--- src/rtl/clock_divider_bank.sv ---
// clock_divider_bank: N_CH independent runtime-programmable clock dividers.
// Each channel toggles clk_out every D_eff enabled cycles and pulses tick on
// each toggle. New divisors go into a per-channel shadow register and are
// applied only at a period boundary, while disabled, or on sync, so no runt
// pulses are produced.
// Optional feature macro: CLKDIV_DUTY_EN adds a per-channel duty_hi input and
// switches each channel to a full-period counter with programmable high time.
module clock_divider_bank #(
    parameter int N_CH        = 4,
    parameter int WIDTH       = 32,
    parameter int DEFAULT_DIV = 50000000,
    localparam int CH_W       = (N_CH > 1) ? $clog2(N_CH) : 1
) (
    input  logic                  clk,
    input  logic                  rst,
`ifdef CLKDIV_DUTY_EN
    input  logic [N_CH*WIDTH-1:0] duty_hi,
`endif
    input  logic [N_CH-1:0]       en,
    input  logic                  sync,
    input  logic                  load_valid,
    output logic                  load_ready,
    input  logic [CH_W-1:0]       load_ch,
    input  logic [WIDTH-1:0]      load_div,
    output logic [N_CH-1:0]       pending,
    output logic [N_CH-1:0]       clk_out,
    output logic [N_CH-1:0]       tick
);

`ifdef CLKDIV_DUTY_EN
    // Counter spans the whole period (2*D_eff cycles), so it needs one extra bit.
    localparam int CNT_W = WIDTH + 1;
`else
    localparam int CNT_W = WIDTH;
`endif

    logic [WIDTH-1:0] div_q    [N_CH];
    logic [WIDTH-1:0] div_d    [N_CH];
    logic [WIDTH-1:0] shadow_q [N_CH];
    logic [WIDTH-1:0] shadow_d [N_CH];
    logic [CNT_W-1:0] count_q  [N_CH];
    logic [CNT_W-1:0] count_d  [N_CH];
    logic [N_CH-1:0]  pending_q, pending_d;
    logic [N_CH-1:0]  clk_out_q, clk_out_d;
    logic [N_CH-1:0]  tick_q, tick_d;

    logic [WIDTH-1:0] d_eff    [N_CH];
    logic [CNT_W-1:0] last_cnt [N_CH];
    logic [N_CH-1:0]  term;
    logic [N_CH-1:0]  accept;
`ifdef CLKDIV_DUTY_EN
    logic [CNT_W-1:0] hi_lim   [N_CH];
`endif

    // Effective divisor, terminal count value and terminal-count detect per channel.
    always_comb begin
        for (int i = 0; i < N_CH; i++) begin
            d_eff[i] = (div_q[i] == '0) ? WIDTH'(1) : div_q[i];
`ifdef CLKDIV_DUTY_EN
            last_cnt[i] = {d_eff[i], 1'b0} - CNT_W'(1);
            hi_lim[i]   = (CNT_W'(duty_hi[i*WIDTH +: WIDTH]) > last_cnt[i])
                          ? last_cnt[i] : CNT_W'(duty_hi[i*WIDTH +: WIDTH]);
`else
            last_cnt[i] = d_eff[i] - WIDTH'(1);
`endif
            // ">=" keeps the counter bounded when a smaller divisor lands
            // while the channel is paused part-way through a period.
            term[i] = (count_q[i] >= last_cnt[i]);
        end
    end

    // Load port: ready reflects the addressed channel's shadow being free;
    // out-of-range channel numbers match no channel and are never ready.
    always_comb begin
        load_ready = 1'b0;
        accept     = '0;
        for (int i = 0; i < N_CH; i++) begin
            if (load_ch == CH_W'(i)) begin
                load_ready = ~pending_q[i];
                accept[i]  = load_valid & ~pending_q[i];
            end
        end
    end

    // Next-state: shadow apply, shadow load, then sync/count/hold per channel.
    always_comb begin
        for (int i = 0; i < N_CH; i++) begin
            div_d[i]     = div_q[i];
            shadow_d[i]  = shadow_q[i];
            pending_d[i] = pending_q[i];
            count_d[i]   = count_q[i];
            clk_out_d[i] = clk_out_q[i];
            tick_d[i]    = 1'b0;

            // Apply only a shadow that was already pending before this edge.
            if (pending_q[i] && (sync || !en[i] || term[i])) begin
                div_d[i]     = shadow_q[i];
                pending_d[i] = 1'b0;
            end
            // Accept is exclusive with apply: it needs pending_q low.
            if (accept[i]) begin
                shadow_d[i]  = load_div;
                pending_d[i] = 1'b1;
            end

            if (sync) begin
                count_d[i]   = '0;
                clk_out_d[i] = 1'b0;
            end else if (en[i]) begin
`ifdef CLKDIV_DUTY_EN
                count_d[i]   = term[i] ? '0 : count_q[i] + CNT_W'(1);
                clk_out_d[i] = (count_d[i] < hi_lim[i]);
                tick_d[i]    = clk_out_d[i] & ~clk_out_q[i];
`else
                if (term[i]) begin
                    count_d[i]   = '0;
                    clk_out_d[i] = ~clk_out_q[i];
                    tick_d[i]    = 1'b1;
                end else begin
                    count_d[i]   = count_q[i] + CNT_W'(1);
                end
`endif
            end
        end
    end

    // State registers with synchronous reset to the default divisor.
    always_ff @(posedge clk) begin
        if (rst) begin
            for (int i = 0; i < N_CH; i++) begin
                div_q[i]    <= WIDTH'(DEFAULT_DIV);
                shadow_q[i] <= '0;
                count_q[i]  <= '0;
            end
            pending_q <= '0;
            clk_out_q <= '0;
            tick_q    <= '0;
        end else begin
            for (int i = 0; i < N_CH; i++) begin
                div_q[i]    <= div_d[i];
                shadow_q[i] <= shadow_d[i];
                count_q[i]  <= count_d[i];
            end
            pending_q <= pending_d;
            clk_out_q <= clk_out_d;
            tick_q    <= tick_d;
        end
    end

    assign pending = pending_q;
    assign clk_out = clk_out_q;
    assign tick    = tick_q;

endmodule

--- config.mk ---
export PLATFORM = asap7
export DESIGN_NAME = clock_divider_bank
export DESIGN_NICKNAME = d
export VERILOG_FILES = /design/src/rtl/clock_divider_bank.sv
export SDC_FILE = /design/constraint.sdc
export NUM_CORES = 1
export LEC_CHECK = 0
export ABC_AREA = 1
export ABC_CLOCK_PERIOD_IN_PS = 610
export BUFFER_PORTS_ARGS = -buffer_cell BUFx2_ASAP7_75t_R
export CORE_ASPECT_RATIO = 0.9
export CORE_MARGIN = 1.5
export CORE_UTILIZATION = 50
export CORNER = BC
export DETAILED_ROUTE_END_ITERATION = 10
export PLACE_DENSITY = 0.7
export REMOVE_ABC_BUFFERS = 1
export SKIP_CTS_REPAIR_TIMING = 1
export SYNTH_ARGS = -nofsm -noshare
export SYNTH_HDL_FRONTEND = slang
export SYNTH_SLANG_ARGS = --single-unit
--- constraint.sdc ---
# times in ps, capacitances in fF
create_clock -name clk -period 610 [get_ports clk]
set_input_delay 91.5 -clock clk [delete_from_list [all_inputs] [get_ports clk]]
set_output_delay 91.5 -clock clk [all_outputs]
set_load 3 [all_outputs]
==> results of run 1 <==
-- area by class of cell --
type / instances / area (um^2)
clock buffer: 29 / 8.063
clock inverter: 10 / 2.683
fill: 4008 / 375.2
inverter: 503 / 22.15
multi-input combinational: 2243 / 248.0
sequential: 396 / 115.5
tap: 246 / 7.173
timing repair buffer: 70 / 5.701
-- kinds of logic (layout without fill, tap and decap cells) --
family | after synthesis | in the layout | synth area share (%)
simple gates | 1376 | 1376 | 35.64
xor+xnor | 162 | 162 | 6.554
flops | 396 | 396 | 29.08
fa+ha+maj | 13 | 13 | 0.4296
compound gates | 692 | 692 | 19.78
buf+inv | 632 | 612 | 8.515
-- routing by layer --
metal	global-route usage [%]	part of all wire [%]	up-vias	routed length [um]
M7	0	0	-	0
M6	0	0	0	0
M5	1.260	2.0	0	152
M4	1.507	7.3	107	557
M3	19.79	51	1018	3858
M2	22.41	40	14198	3054
M1	-	-	10400	-
-- path summary, 6_finish.rpt --
check	startpoint	endpoint	slack, ps
max reg2reg	div_q[3][10]	div_q[3][29]	94
min	rst	div_q[1][27]	36
max	div_q[3][10]	div_q[3][29]	94
min reg2reg	shadow_q[3][30]	div_q[3][30]	40
-- stage by stage --
| step | utilization, % | std cells | power (mW) | area, um^2 | setup WS (ps) |
|---|---|---|---|---|---|
| finish | 52.17 | 3497 | 2.087 | 409.2 | 93.93 |
| global route | 52.17 | 3497 | 2.136 | 409.2 | 76.74 |
| CTS | 52.17 | 3497 | 2.097 | 409.2 | 106.9 |
| detailed placement | 50.80 | 3458 | 1.346 | 398.5 | 112.3 |
| global placement | 50.77 | 3457 | 1.342 | 398.3 | 114.3 |
| floorplan | - | 3142 | 1.312 | 385.4 | 28.75 |
-- flip-flops by register name, summed over array words and instances, names as in the netlist --
| signal | count |
|---|---|
| div_q | 128 |
| tick | 4 |
| clk_out | 4 |
| shadow_q | 128 |
| count_q | 128 |
| pending | 4 |
-- synth_stat cells, drive strengths merged --
master,n
AO21,52
XNOR2,14
OA211,96
NAND2,522
AOI22,3
MAJ,13
OAI21,226
OR3,6
AND4,77
OAI22,1
NAND3,99
AOI21,221
DFFHQN,396
NOR3,61
OR5,8
XOR2,148
OR2,18
BUF,129
AND2,123
AOI211,8
AND5,8
OA21,85
OR4,18
INV,503
NOR2,360
AND3,76
-- worst max-delay path, stage by stage, from the launching register on --
cell and delay [ps]:
DFFHQNx1 51, NAND2x1 23, NOR3x1 17, NAND2x1 17, NOR2x1 20, AOI21x1 39
BUFx3 34, NAND3x1 22, INVx2 13, NAND2x1 14, NAND2x1 17, XOR2x2 27
NAND2x1 13, NOR2x1 12, AOI21x1 10, NAND2x1 9, NAND2x1 10, NAND2x2 15
OAI21x1 39, BUFx6f 36, AND2x2 29, NOR2x1 8
-- power breakdown --
part	total, mW	leakage [nW]	internal [mW]	switching [mW]
combinational	0.275	190	0.107	0.167
sequential	1.04	63.2	1.01	0.0247
clock	0.774	9.07	0.392	0.383
-- placed cells by master (no fill, tap or decap), types with 6 or more instances in the layout --
| cell type | count |
|---|---|
| INVx1 | 496 |
| OR5x1 | 8 |
| AND5x1 | 8 |
| OR4x1 | 18 |
| AND4x1 | 73 |
| OR2x2 | 18 |
| NOR3x2 | 7 |
| BUFx2 | 54 |
| OA21x2 | 85 |
| AOI211x1 | 8 |
| NAND2x1 | 483 |
| OA211x2 | 96 |
| NOR2x1 | 300 |
| AO21x1 | 52 |
| AND2x2 | 121 |
| NAND3x1 | 92 |
| OR3x1 | 6 |
| BUFx3 | 12 |
| XOR2x2 | 145 |
| MAJx2 | 13 |
| AOI21x1 | 221 |
| OAI21x1 | 226 |
| NAND2x2 | 39 |
| BUFx16f | 19 |
| XNOR2x2 | 14 |
| DFFHQNx1 | 396 |
| NOR2x2 | 60 |
| NOR3x1 | 54 |
| NAND3x2 | 7 |
| AND3x1 | 75 |
==> flow_metrics.py, run 1 <==
metrics = {
    "placed_design": {
        "gp_congestion": 0.5821,
        "port-buffer-count": 54,
        "dpl.hpwl_um": 5921,
    },
    "drt": {
        "drtIter0Drc": 414,
        "vias": 25723,
        "routedWlPerCell_um": 2.180,
        "ant_nets": 0,
        "wirelength_um": 7623,
        "viasPerCell": 7.356,
        "drtPass1Iterations": 4,
        "route.detailed.drc": 0,
    },
    "cells_and_area": {
        "nets": 3278,
        "drive_gt1_share_pct": 22.39,
        "syn_to_final_growth_pct": 3.055,
        "diodes": 0,
    },
    "floorplan": {
        "start_util_pct": 50.62,
        "die_height_um": 29.73,
        "die_w_um": 32.70,
        "num_rows": 98,
        "fp.dieArea_um2": 972.4,
        "num_io_pins": 55,
        "core_um2": 784.4,
    },
    "status": {
        "run_status": "finished, final reports clean",
    },
    "timing": {
        "holdWs_ps": 36.00,
        "worst_pin_slew_ps": 238.3,
        "tns_ps": 0,
        "hold_viol": 0,
        "skew_ps": 10.54,
        "finalMaxSlewViolations": 0,
        "relSlewSlack_pct": 25.54,
        "timing.fmax_mhz": 1938,
        "period_share_pct": 84.60,
        "finalCriticalPeriod_ps": 516.1,
        "grt_setup_unrepaired": "false",
        "setup_viol": 0,
    },
    "synth": {
        "ys_ff_latch": 396,
        "synth_area_per_cell_um2": 0.1214,
        "synth.top_cell.area_share_pct": 29.08,
        "synth_cell_types": 42,
        "syn_inst": 3271,
        "yosys.area.top_type": "DFFHQNx1",
        "yosys-top-cells-area": "DFFHQNx1, NAND2x1, OAI21x1, NOR2x1, AOI21x1",
        "syn_area_um2": 397.1,
        "yosysSeqAreaShare_pct": 29.08,
        "ys_warn_count": 1,
    },
    "critical_path": {
        "crit_fanout": 38,
        "r2r_cells": 21,
        "cp-end-kind": "register",
        "required_ps": 672,
        "critPathKind": "reg -> reg",
        "critPathArrivalTime_ps": 578,
        "worstSetupStartpointType": "register",
    },
    "clock_network": {
        "cts_max_level": 1,
        "cts-root-buf": "BUFx8",
        "cts.sinks": 396,
        "clock_latency_ps": 78,
        "clk_pin_slew_worst_paths_ps": 15,
        "clockBufferDepth": 3,
        "cts_made_buffers": 22,
        "cts_tree": "done",
    },
    "global_route": {
        "grt.overflow.total": 0,
        "grt_pass1_wl_um": 12140,
        "grt_pass1_vias": 23984,
        "grt.total_usage_pct": 9.314,
        "grt_max_degree": 66,
    },
    "power_and_ir_drop": {
        "ir_drop_v": 0.002943,
        "powerDensity_nw_per_um2": 5101,
        "p_leak_nw": 262.3,
    },
    "hold_path": {
        "hold_depth": 2,
        "hp-class": "in -> reg",
    },
    "run": {
        "drv_cap": 0,
    },
}
Power figures use the tool's default switching activity.
==> run 2, diff against run 1 <==
--- a/config.mk
+++ b/config.mk
@@ -6,7 +6,7 @@
 export NUM_CORES = 1
 export LEC_CHECK = 0
 export ABC_AREA = 1
-export ABC_CLOCK_PERIOD_IN_PS = 610
+export ABC_CLOCK_PERIOD_IN_PS = 490
 export BUFFER_PORTS_ARGS = -buffer_cell BUFx2_ASAP7_75t_R
 export CORE_ASPECT_RATIO = 0.9
 export CORE_MARGIN = 1.5
==> constraint.sdc (replaced) <==
# times in ps, capacitances in fF
create_clock -name clk -period 490 [get_ports clk]
set_input_delay 73.5 -clock clk [delete_from_list [all_inputs] [get_ports clk]]
set_output_delay 73.5 -clock clk [all_outputs]
set_load 3 [all_outputs]
==> flow_metrics.py, run 2 (synthesis results as in run 1) <==
metrics = {
    "floorplan": {
        "die_height_um": 29.73,
        "die_w_um": 32.70,
        "num_io_pins": 55,
        "start_util_pct": 50.62,
        "num_rows": 98,
        "core_um2": 784.4,
        "fp.dieArea_um2": 972.4,
    },
    "critical_path": {
        "worstSetupStartpointType": "register",
        "cp-end-kind": "register",
        "critPathKind": "reg -> reg",
        "worstReg2RegEnd": "div_q[0][25]",
        "crit_fanout": 16,
        "cp-endpoint": "div_q[0][25]",
        "reg2reg_slack_ps": 35,
        "crit_start": "div_q[0][4]",
        "critPathArrivalTime_ps": 515,
        "cp_common_cell": "NAND2x1",
        "r2r_cells": 21,
        "cp_slowest_cell": "DFFHQNx1",
        "r2r_start": "div_q[0][4]",
        "required_ps": 550,
        "crit_chain": "AND4x2, NAND2x1, NOR2x1, AOI21x1, BUFx6f, NAND3x1, OAI21x1, NAND2x2, NAND2x2, NAND2x1, NOR2x1, NAND2x1, NOR2x1, NAND2x1, NAND2x1, NAND2x1, NAND2x2, OAI21x1, BUFx6f, AOI21x1, NAND2x2",
        "critPathMaxStageDelay_ps": 51,
    },
    "drt": {
        "drtIter0Drc": 556,
        "route.detailed.drc": 0,
        "vias": 25781,
        "ant_nets": 0,
        "viasPerCell": 7.314,
        "wirelength_um": 7681,
        "drtPass1Iterations": 6,
        "routedWlPerCell_um": 2.179,
    },
    "global_route": {
        "grt.overflow.total": 0,
        "grt_pass1_wl_um": 12220,
        "grt_pass1_vias": 24500,
        "grt_max_degree": 92,
        "grt.total_usage_pct": 9.369,
    },
    "hold_path": {
        "hold_depth": 3,
        "hp-class": "in -> reg",
    },
    "timing": {
        "hold_viol": 0,
        "finalMaxSlewViolations": 0,
        "finalCriticalPeriod_ps": 454.8,
        "holdWs_ps": 16.23,
        "timing.fmax_mhz": 2199,
        "setup_viol": 0,
        "relSlewSlack_pct": 23.66,
        "skew_ps": 12.15,
        "worst_pin_slew_ps": 244.3,
        "grt_setup_unrepaired": "false",
        "period_share_pct": 92.81,
        "tns_ps": 0,
    },
    "power_and_ir_drop": {
        "p_leak_nw": 266.2,
        "powerDensity_nw_per_um2": 6378,
        "ir_drop_v": 0.003821,
    },
    "cells_and_area": {
        "layout_commonest_cell": "INVx1",
        "final_cell_mix": "INVx1, NAND2x1, DFFHQNx1",
        "stdcell_count": 3525,
        "nets": 3304,
        "utilization_pct": 52.58,
        "top_regs": "count_q: 128 flops, div_q: 128 flops, shadow_q: 128 flops",
        "syn_to_final_growth_pct": 3.870,
        "drive_gt1_share_pct": 23.06,
        "diodes": 0,
        "n_fill_cell": 4051,
    },
    "clock_network": {
        "cts_tree": "done",
        "cts_made_buffers": 23,
        "clock_latency_ps": 79,
        "clockBufferDepth": 3,
        "cts.sinks": 396,
        "cts_max_level": 1,
        "cts-root-buf": "BUFx8",
        "clk_pin_slew_worst_paths_ps": 18,
    },
    "status": {
        "run_status": "finished, final reports clean",
    },
    "placed_design": {
        "placed_cells": 3483,
        "gp_congestion": 0.5730,
        "port-buffer-count": 54,
        "dpl.hpwl_um": 6004,
    },
    "run": {
        "drv_cap": 0,
    },
}
-- run 2: changes by cell type in the layout (fill, tap and decap cells not counted), sizes merged --
| cell | previous run | this run |
|---|---|---|
| BUF | 99 | 122 |
| CKINVDC | 7 | 8 |
| INV | 506 | 510 |
-- run 2: stage by stage --
stage               setup WS, ps  total power [mW]  area (um^2)
global route               18.47             2.691        412.4
finish                     35.24             2.630        412.4
CTS                        40.11             2.643        412.4
detailed placement         46.42             1.680        401.1
floorplan                 -91.25             1.633        385.4
global placement           51.62             1.676        401.1
-- run 2: critical path: cells and delay by family (launching register included) --
family	cells	cell delay (ps)
AOI/OAI and AO/OA	4	100
buffers and inverters	2	58
DFF	1	51
and+or+nand+nor	15	214
-- run 2: worst min-delay path by stage --
stage,from,end,slack (ps)
6_report,rst,div_q[1][19],16
5_1_grt,rst,div_q[1][19],13
4_1_cts,rst,div_q[1][19],11
3_5_place_dp,count_q[2][5],count_q[2][5],41
3_3_place_gp,count_q[2][5],count_q[2][5],41
2_1_floorplan,count_q[2][5],count_q[2][5],39
-- run 2: cell type report --
| type | count | area [um^2] | area share [%] |
|---|---|---|---|
| sequential | 396 | 115.5 | 28.00 |
| clock inverter | 15 | 3.587 | 0.8696 |
| inverter | 503 | 22.15 | 5.370 |
| clock buffer | 27 | 7.800 | 1.891 |
| multi-input combinational | 2243 | 248.0 | 60.12 |
| timing repair buffer | 95 | 8.296 | 2.011 |
| tap | 246 | 7.173 | 1.739 |
-- run 2: power by group --
group	switching (mW)	leakage, nW	total (mW)	internal [mW]
clock	0.504	9.48	0.991	0.487
combinational	0.211	193	0.348	0.137
sequential	0.0294	63.2	1.29	1.26
total	0.744	266	2.63	1.89
-- run 2: metal layers --
layer / wire length (um) / track usage [%]
M2: 3049 / 22.48
M3: 3884 / 19.89
M4: 587 / 1.522
M5: 160 / 1.357
M6: 0 / 0
M7: 0 / 0
==> run 3, diff against run 2 <==
--- a/config.mk
+++ b/config.mk
@@ -7,7 +7,7 @@
 export LEC_CHECK = 0
 export ABC_AREA = 1
 export ABC_CLOCK_PERIOD_IN_PS = 490
-export BUFFER_PORTS_ARGS = -buffer_cell BUFx2_ASAP7_75t_R
+export BUFFER_PORTS_ARGS = -buffer_cell BUFx3_ASAP7_75t_R
 export CORE_ASPECT_RATIO = 0.9
 export CORE_MARGIN = 1.5
 export CORE_UTILIZATION = 50
==> flow_metrics.py, run 3 (synthesis results as in run 1) <==
metrics = {
    "drt": {
        "routedLengthm2_um": 3076,
        "drtIter0Drc": 441,
        "vias": 25785,
        "routedWlPerCell_um": 2.195,
        "wirelength_um": 7733,
        "m4WireLength_um": 558,
        "viasPerCell": 7.319,
        "drtPass1Iterations": 6,
        "m3_length_um": 3964,
        "ant_nets": 0,
        "route.detailed.drc": 0,
    },
    "critical_path": {
        "critPathArrivalTime_ps": 516,
        "reg2reg_slack_ps": 36,
        "cp-end-kind": "register",
        "worstSetupStartpointType": "register",
        "critPathKind": "reg -> reg",
        "crit_fanout": 32,
        "r2r_cells": 19,
        "r2r_start": "div_q[0][6]",
        "worstReg2RegEnd": "div_q[0][28]",
        "required_ps": 552,
    },
    "status": {
        "run_status": "finished, final reports clean",
    },
    "hold_path": {
        "hold_end": "shadow_q[3][15]",
        "worstHoldStart": "load_div[15]",
        "hp-class": "in -> reg",
        "hold_depth": 2,
    },
    "cells_and_area": {
        "nets": 3302,
        "syn_to_final_growth_pct": 3.786,
        "diodes": 0,
        "stdcell_count": 3523,
        "final_cell_mix": "INVx1, NAND2x1, DFFHQNx1",
        "drive_gt1_share_pct": 23.01,
        "layout_commonest_cell": "INVx1",
        "top_regs": "count_q: 128 flops, div_q: 128 flops, shadow_q: 128 flops",
    },
    "floorplan": {
        "core_um2": 784.4,
        "fp.dieArea_um2": 972.4,
        "num_io_pins": 55,
        "num_rows": 98,
        "start_util_pct": 50.62,
        "die_w_um": 32.70,
        "die_height_um": 29.73,
    },
    "placed_design": {
        "gp_congestion": 0.5794,
        "placed_cells": 3481,
        "dpl.hpwl_um": 5988,
        "pre_cts_slack_ps": 40.95,
        "port-buffer-count": 54,
    },
    "timing": {
        "worst_pin_slew_ps": 241.2,
        "finalMaxSlewViolations": 0,
        "finalCriticalPeriod_ps": 454.1,
        "setup_viol": 0,
        "fin_ws_ps": 35.85,
        "timing.fmax_mhz": 2202,
        "skew_ps": 10.82,
        "holdWs_ps": 14.92,
        "grt_setup_unrepaired": "false",
        "hold_viol": 0,
        "relSlewSlack_pct": 24.63,
        "period_share_pct": 92.68,
    },
    "clock_network": {
        "clockBufferDepth": 3,
        "cts.sinks": 396,
        "clock_latency_ps": 78,
        "cts_tree": "done",
        "cts-root-buf": "BUFx8",
        "clk_pin_slew_worst_paths_ps": 16,
        "cts_max_level": 1,
        "cts_made_buffers": 23,
    },
    "power_and_ir_drop": {
        "p_leak_nw": 267.5,
        "powerDensity_nw_per_um2": 6491,
        "p_total_mw": 2.675,
        "ir_drop_v": 0.003565,
    },
    "global_route": {
        "grt.total_usage_pct": 9.417,
        "grt_pass1_wl_um": 12270,
        "grt_max_degree": 79,
        "grt.overflow.total": 0,
        "grt_pass1_vias": 24394,
    },
    "run": {
        "drv_cap": 0,
    },
}
## run 3: cell count changes in the layout (fill, tap and decap cells not counted), sizes merged
| cell | change |
|---|---|
| CKINVDC | -6 |
| BUF | +4 |
## run 3: routing by layer
metal  GRT usage (%)  vias up  part of all wire (%)
M1                 -    10451                     -
M2             22.43    14295                    40
M3             20.44      943                    51
M4             1.393       96                   7.2
M5             1.094        0                   1.7
M6                 0        0                     0
M7                 0        -                     0
## run 3: worst max-delay path by stage
stage / from / to / slack [ps] / cells after the start
2_1_floorplan: div_q[3][10] / div_q[3][12] / -91 / 20
3_3_place_gp: div_q[0][24] / div_q[0][29] / 48 / 21
3_5_place_dp: div_q[0][24] / div_q[0][18] / 41 / 21
4_1_cts: div_q[0][6] / div_q[0][29] / 39 / 19
5_1_grt: div_q[0][6] / div_q[0][28] / 16 / 19
6_report: div_q[0][6] / div_q[0][28] / 36 / 19
## run 3: power by group
| part | internal [mW] | total [mW] | switching, mW |
|---|---|---|---|
| combinational | 0.141 | 0.352 | 0.211 |
| sequential | 1.26 | 1.29 | 0.0291 |
| clock | 0.550 | 1.03 | 0.481 |
| total | 1.95 | 2.67 | 0.721 |
## run 3: layout make-up
| class | instances | area (um^2) |
|---|---|---|
| Fill cell | 3973 | 372.3 |
| Timing Repair Buffer | 93 | 8.661 |
| Sequential cell | 396 | 115.5 |
| Clock inverter | 9 | 1.516 |
| Tap cell | 246 | 7.173 |
| Multi-Input combinational cell | 2243 | 248.0 |
| Inverter | 503 | 22.15 |
| Clock buffer | 33 | 9.171 |
## run 3: worst max-delay path, cell delays in order, from the launching register on
cell	delay (ps)
DFFHQNx1	54
AND4x2	40
NAND2x1	9
NOR2x1	12
AOI21x1	39
BUFx3	36
NAND2x1	16
XNOR2x2	30
AOI22x1	15
AND2x2	17
NAND2x1	7
OAI21x1	10
NAND2x1	8
NAND2x1	10
NAND2x1	11
NAND2x2	15
OAI21x1	16
BUFx3	43
AND2x2	31
NOR2x2	7
## run 3: metrics by stage
stage          setup TNS [ps]  area (um^2)  utilization [%]
2_1_floorplan           -3683        385.4                -
3_3_place_gp                0        401.4            51.17
3_5_place_dp                0        401.4            51.17
4_1_cts                     0        412.1            52.54
5_1_grt                     0        412.1            52.54
6_report                    0        412.1            52.54
